**src/rtl/rob_commit.sv**
```systemverilog
// rob_commit: reorder buffer that allocates rename tags, collects CDB results and retires in program order
module rob_commit #(
    parameter int ROB_SIZE = 16,
    parameter int TAG_W    = 4
) (
    input  logic             clk,
    input  logic             rst,
    input  logic             rdy,
    input  logic             in_decode_valid,
    input  logic [4:0]       in_decode_rd,
    output logic [TAG_W-1:0] out_decode_reorder,
    output logic             out_rob_full,
    input  logic [TAG_W-1:0] in_query_tag1,
    input  logic [TAG_W-1:0] in_query_tag2,
    output logic             out_query_ready1,
    output logic             out_query_ready2,
    output logic [31:0]      out_query_value1,
    output logic [31:0]      out_query_value2,
    input  logic             in_cdb_valid,
    input  logic [TAG_W-1:0] in_cdb_reorder,
    input  logic [31:0]      in_cdb_value,
    input  logic             in_cdb_misbranch,
    input  logic [31:0]      in_cdb_target,
    output logic [4:0]       out_rob_index,
    output logic [31:0]      out_rob_value,
    output logic [TAG_W-1:0] out_rob_reorder,
    output logic             out_misbranch,
    output logic [31:0]      out_target_pc
);
    typedef enum logic {RUN, FLUSH} state_t;

    localparam logic [TAG_W-1:0] LAST = TAG_W'(ROB_SIZE - 1);
    localparam logic [TAG_W-1:0] FIRST = TAG_W'(1);

    state_t              state;
    logic [ROB_SIZE-1:0] busy, ready, mis;
    logic [4:0]          rd     [ROB_SIZE];
    logic [31:0]         value  [ROB_SIZE];
    logic [31:0]         target [ROB_SIZE];
    logic [TAG_W-1:0]    head, tail, count;
    logic                full, alloc, commit, cdb_wr;

    // Tag 0 is reserved for "no producer", so pointers wrap from LAST back to 1
    function automatic logic [TAG_W-1:0] nxt(input logic [TAG_W-1:0] p);
        return (p == LAST) ? FIRST : p + FIRST;
    endfunction

    // Handshake qualifiers derived from the pre-edge state
    always_comb begin
        full   = (count == LAST) || (state == FLUSH);
        alloc  = rdy && in_decode_valid && !full;
        commit = rdy && (state == RUN) && busy[head] && ready[head];
        cdb_wr = rdy && (state == RUN) && in_cdb_valid && (in_cdb_reorder != '0) && busy[in_cdb_reorder];
    end

    // Allocation tag and operand lookup, with same-cycle CDB bypass
    always_comb begin
        out_rob_full       = full;
        out_decode_reorder = full ? '0 : tail;
        out_query_ready1   = (in_query_tag1 == '0) ? 1'b0 :
                             (in_cdb_valid && in_cdb_reorder == in_query_tag1) ? 1'b1 : ready[in_query_tag1];
        out_query_value1   = (in_query_tag1 == '0) ? '0 :
                             (in_cdb_valid && in_cdb_reorder == in_query_tag1) ? in_cdb_value : value[in_query_tag1];
        out_query_ready2   = (in_query_tag2 == '0) ? 1'b0 :
                             (in_cdb_valid && in_cdb_reorder == in_query_tag2) ? 1'b1 : ready[in_query_tag2];
        out_query_value2   = (in_query_tag2 == '0) ? '0 :
                             (in_cdb_valid && in_cdb_reorder == in_query_tag2) ? in_cdb_value : value[in_query_tag2];
    end

    // Entry storage, pointers, RUN/FLUSH state and registered commit outputs
    always_ff @(posedge clk or posedge rst) begin
        if (rst) begin
            state <= RUN;
            busy  <= '0;
            ready <= '0;
            mis   <= '0;
            for (int i = 0; i < ROB_SIZE; i++) begin
                rd[i]     <= '0;
                value[i]  <= '0;
                target[i] <= '0;
            end
            head            <= FIRST;
            tail            <= FIRST;
            count           <= '0;
            out_rob_index   <= '0;
            out_rob_value   <= '0;
            out_rob_reorder <= '0;
            out_misbranch   <= 1'b0;
            out_target_pc   <= '0;
        end else if (rdy) begin
            if (state == FLUSH) begin
                busy            <= '0;
                head            <= FIRST;
                tail            <= FIRST;
                count           <= '0;
                state           <= RUN;
                out_misbranch   <= 1'b1;
                out_rob_index   <= '0;
                out_rob_reorder <= '0;
            end else begin
                out_misbranch <= 1'b0;
                if (cdb_wr) begin
                    ready[in_cdb_reorder]  <= 1'b1;
                    value[in_cdb_reorder]  <= in_cdb_value;
                    mis[in_cdb_reorder]    <= in_cdb_misbranch;
                    target[in_cdb_reorder] <= in_cdb_target;
                end
                if (commit) begin
                    out_rob_index   <= rd[head];
                    out_rob_value   <= value[head];
                    out_rob_reorder <= head;
                    busy[head]      <= 1'b0;
                    head            <= nxt(head);
                    if (mis[head]) begin
                        state         <= FLUSH;
                        out_target_pc <= target[head];
                    end
                end else begin
                    out_rob_index   <= '0;
                    out_rob_reorder <= '0;
                end
                if (alloc) begin
                    busy[tail]  <= 1'b1;
                    ready[tail] <= 1'b0;
                    rd[tail]    <= in_decode_rd;
                    mis[tail]   <= 1'b0;
                    tail        <= nxt(tail);
                end
                count <= count + TAG_W'(alloc) - TAG_W'(commit);
            end
        end
    end
endmodule

```
**config.mk**
```make
export PLATFORM = ihp-sg13g2
export DESIGN_NAME = rob_commit
export DESIGN_NICKNAME = d
export VERILOG_FILES = /design/src/rtl/rob_commit.sv
export SDC_FILE = /design/constraint.sdc
export NUM_CORES = 2
export LEC_CHECK = 0
export BUFFER_PORTS_ARGS = -buffer_cell sg13g2_buf_2
export CAP_MARGIN = 20
export CORE_UTILIZATION = 35
export CTS_CLUSTER_SIZE = 4
export DETAILED_ROUTE_END_ITERATION = 7
export GPL_ROUTABILITY_DRIVEN = 0
export GPL_TIMING_DRIVEN = 1
export SYNTH_ARGS = -nofsm -noshare
export SYNTH_HDL_FRONTEND = slang
export SYNTH_SLANG_ARGS = --single-unit
```
**constraint.sdc**
```tcl
create_clock -name clk -period 48 [get_ports clk]
set_clock_uncertainty 0.15 [all_clocks]
set_input_delay 9.6 -clock clk [delete_from_list [all_inputs] [get_ports clk]]
set_output_delay 9.6 -clock clk [all_outputs]
set_load 0.01 [all_outputs]
```
==> qor.yml <==
outcome:
  outcome: "finished with violations"
  violations: "fanout limit"
die:
  initial_core_util: 0.353
  rows: 150
  die_h_um: 607
  pin_count: 232
  die_w_um: 607
  core_sq_mm: 0.324
  dieArea_sq_mm: 0.368
  taps: 0
cells_and_area:
  final_area_sq_mm: 0.134
  final_nets: 5408
  n_antenna_cell: 0
  drive_above_1_share: 0.120
  multi_input_area_sq_mm: 0.0501
  nFillCells: 18100
  instances_no_fill: 5346
  seq_area_sq_mm: 0.0576
  area_growth_pct: 17.4
synthesis:
  synth_area_sq_mm: 0.114
  muxShareOfSynthArea: 0.367
  ys_types: 36
  synth_compound_area_frac: 0.0329
  synth_xor_area_frac: 0.00114
  synth_top_area_share: 0.503
  synth_ff_type: "dfrbpq_1"
  synthesis.nets: 4582
  synth-simple-area-share: 0.0371
  postSynthAreaPerCell_sq_um: 25.4
  yosysMostFrequentCell: "mux2_1"
  syn_inst: 4495
  synth_common_cells: "mux2_1 (1279), dfrbpq_1 (1175), mux4_1 (493)"
  synth-warning-count: 1
  synth_area_leaders: "dfrbpq_1 (50%), mux2_1 (20%), mux4_1 (16%), buf_1 (1.9%), buf_2 (1.2%)"
  synth_largest_area_cell: "dfrbpq_1"
  synth_comb_area_leader: "multiplexers"
  ys_seq_area_frac: 0.503
  ys_seq_elements: 1175
flow_run:
  max-cap-violations: 0
setup_path:
  required_ns: 38.25
  worst-setup-path-type: "input port to output port"
  critPathLaunchType: "input port"
  cp.arrival_ns: 12.79
  worstPathMaxFanout: 8
  critPathCaptureType: "output port"
timing:
  post-route-period-util: 0.470
  setup_tns_ns: 0
  drv_slew: 0
  hold_viol: 0
  worstMarginPinSlew_ns: 1.50
  drv_fanout: 1
  relSlewSlack: 0.404
  setup_violations: 0
  finalCriticalPeriod_ns: 22.54
  rsz0062_at_grt: "no"
  max_freq_ghz: 0.0444
grt:
  grt_max_degree: 17
  grt_pass1_vias: 44600
  grt_antenna_before_repair: 7
  grt_use_total: 0.0885
  grt_pass1_wl_mm: 377
  gr-total-overflow: 0
clock_tree:
  clk_pin_slew_worst_paths_ns: 0.02
  cts-root-buf: "buf_16"
  htree_levels: 6
  clk_latency_ns: 0.44
  cts_setup_buffers: 0
  clk_path_buf_depth: 4
  cts_sinks: 1175
  cts_buffers: 375
  cts_tree: "built"
  cts_resized: 0
  postCtsHoldBufs: 0
place:
  placed_area_sq_mm: 0.116
  port_buffers: 231
  place_inst: 4944
  dpl.hpwl_mm: 191
detailed_routing:
  num_vias: 41200
  drc: 0
  drt_first_pass_iters: 5
  antenna_left: 0
  wl_per_cell_um: 48.7
  wl_mm: 260
  vias_per_cell: 7.71
  drt-initial-drc-count: 2341
worst_hold_path:
  hp-class: "flop to flop"
pwr:
  power.total_mw: 3.93
  power_density_mw_per_mm2: 29.3
  p_leak_nw: 13100
  vdd_drop_max_mv: 0.415
[cells by family (layout without fill, tap and decap cells)]
family | after synthesis | in the layout
buffers and inverters | 666 | 1517
flip-flops | 1175 | 1175
XOR/XNOR | 9 | 9
multiplexers | 1772 | 1772
AND/OR/NAND/NOR | 508 | 508
AO/OA/AOI/OAI | 365 | 365
[critical path, cell delays in order]
cell     delay [ns]
buf_2          0.07
buf_1          0.25
buf_1          0.33
buf_1          0.32
buf_1          0.31
buf_1          0.29
buf_1          0.35
buf_1          0.39
mux4_1         0.32
nor2b_1        0.07
nor3_1         0.06
a21oi_1        0.12
nor2_1         0.06
a21oi_1        0.08
nor2_1         0.05
buf_2          0.11
[stage by stage]
stage,setup WS [ns],hold slack [ns],utilization
after floorplan,18.38,0.106,-
after global placement,25.53,0.137,0.358
after detailed placement,25.48,0.141,0.358
after CTS,25.47,0.148,0.415
after global routing,25.31,0.164,0.415
final,25.46,0.142,0.415
[sequential cells by signal, indices dropped and copies added, names as in the netlist, 4 cells and up]
register and flops:
target 480, busy 16, ready 16, rd 80, mis 16, count 4
out_rob_index 5, tail 4, out_rob_value 32, out_rob_reorder 4, value 480, head 4
out_target_pc 32
[report_power, final]
part | internal (mW) | switching, mW
sequential | 1.59 | 0.0942
combinational | 0.359 | 0.233
clock | 1.21 | 0.432
[per-layer routing]
metal	GRT usage	up-vias	wire, um	part of all wire
Metal1	-	19900	-	-
Metal2	0.203	20400	130000	0.50
Metal3	0.153	835	124000	0.48
Metal4	0.00127	12	5930	0.023
Metal5	0.000219	-	302	0.0012
[final timing paths]
path	start	end	slack, ns	cells past startpoint
worst max-delay path	in_query_tag1[0]	out_query_value1[25]	25.46	16
worst max register to register	head[0]	out_target_pc[21]	44.11	13
max in group asynchronous	rst	value[346]	35.94	12
worst min register to register	mis[0]	mis[0]	0.14	1
worst min-delay path	mis[0]	mis[0]	0.14	1
min in group asynchronous	rst	target[41]	9.50	3
[cell type report]
class	count	area share
clock buffer	401	0.135
multi-input combinational	2654	0.373
clock inverter	1	0.0000405
timing repair buffer	1021	0.0583
inverter	94	0.00393
sequential	1175	0.429
[layout by cell type (no fill, tap or decap), types with 3 or more instances in the layout]
cell      instances
nor4_1            4
buf_2           231
a22oi_1          88
inv_1            90
nor3_1           78
o21ai_1          86
nand4_1           8
inv_2             3
nand2_2           4
xor2_1            6
a21o_1           19
a21oi_1         130
a221oi_1         42
and3_1            3
dfrbpq_1       1175
nor2b_1          56
and2_1           10
nand3_1          37
buf_1           790
or2_1             4
mux4_1          493
nand2b_1         33
nor2_1          187
mux2_1         1279
xnor2_1           3
buf_16          401
nand2_1          71
nand3b_1          4
and4_1            5
(Power assumes the default switching activity.)
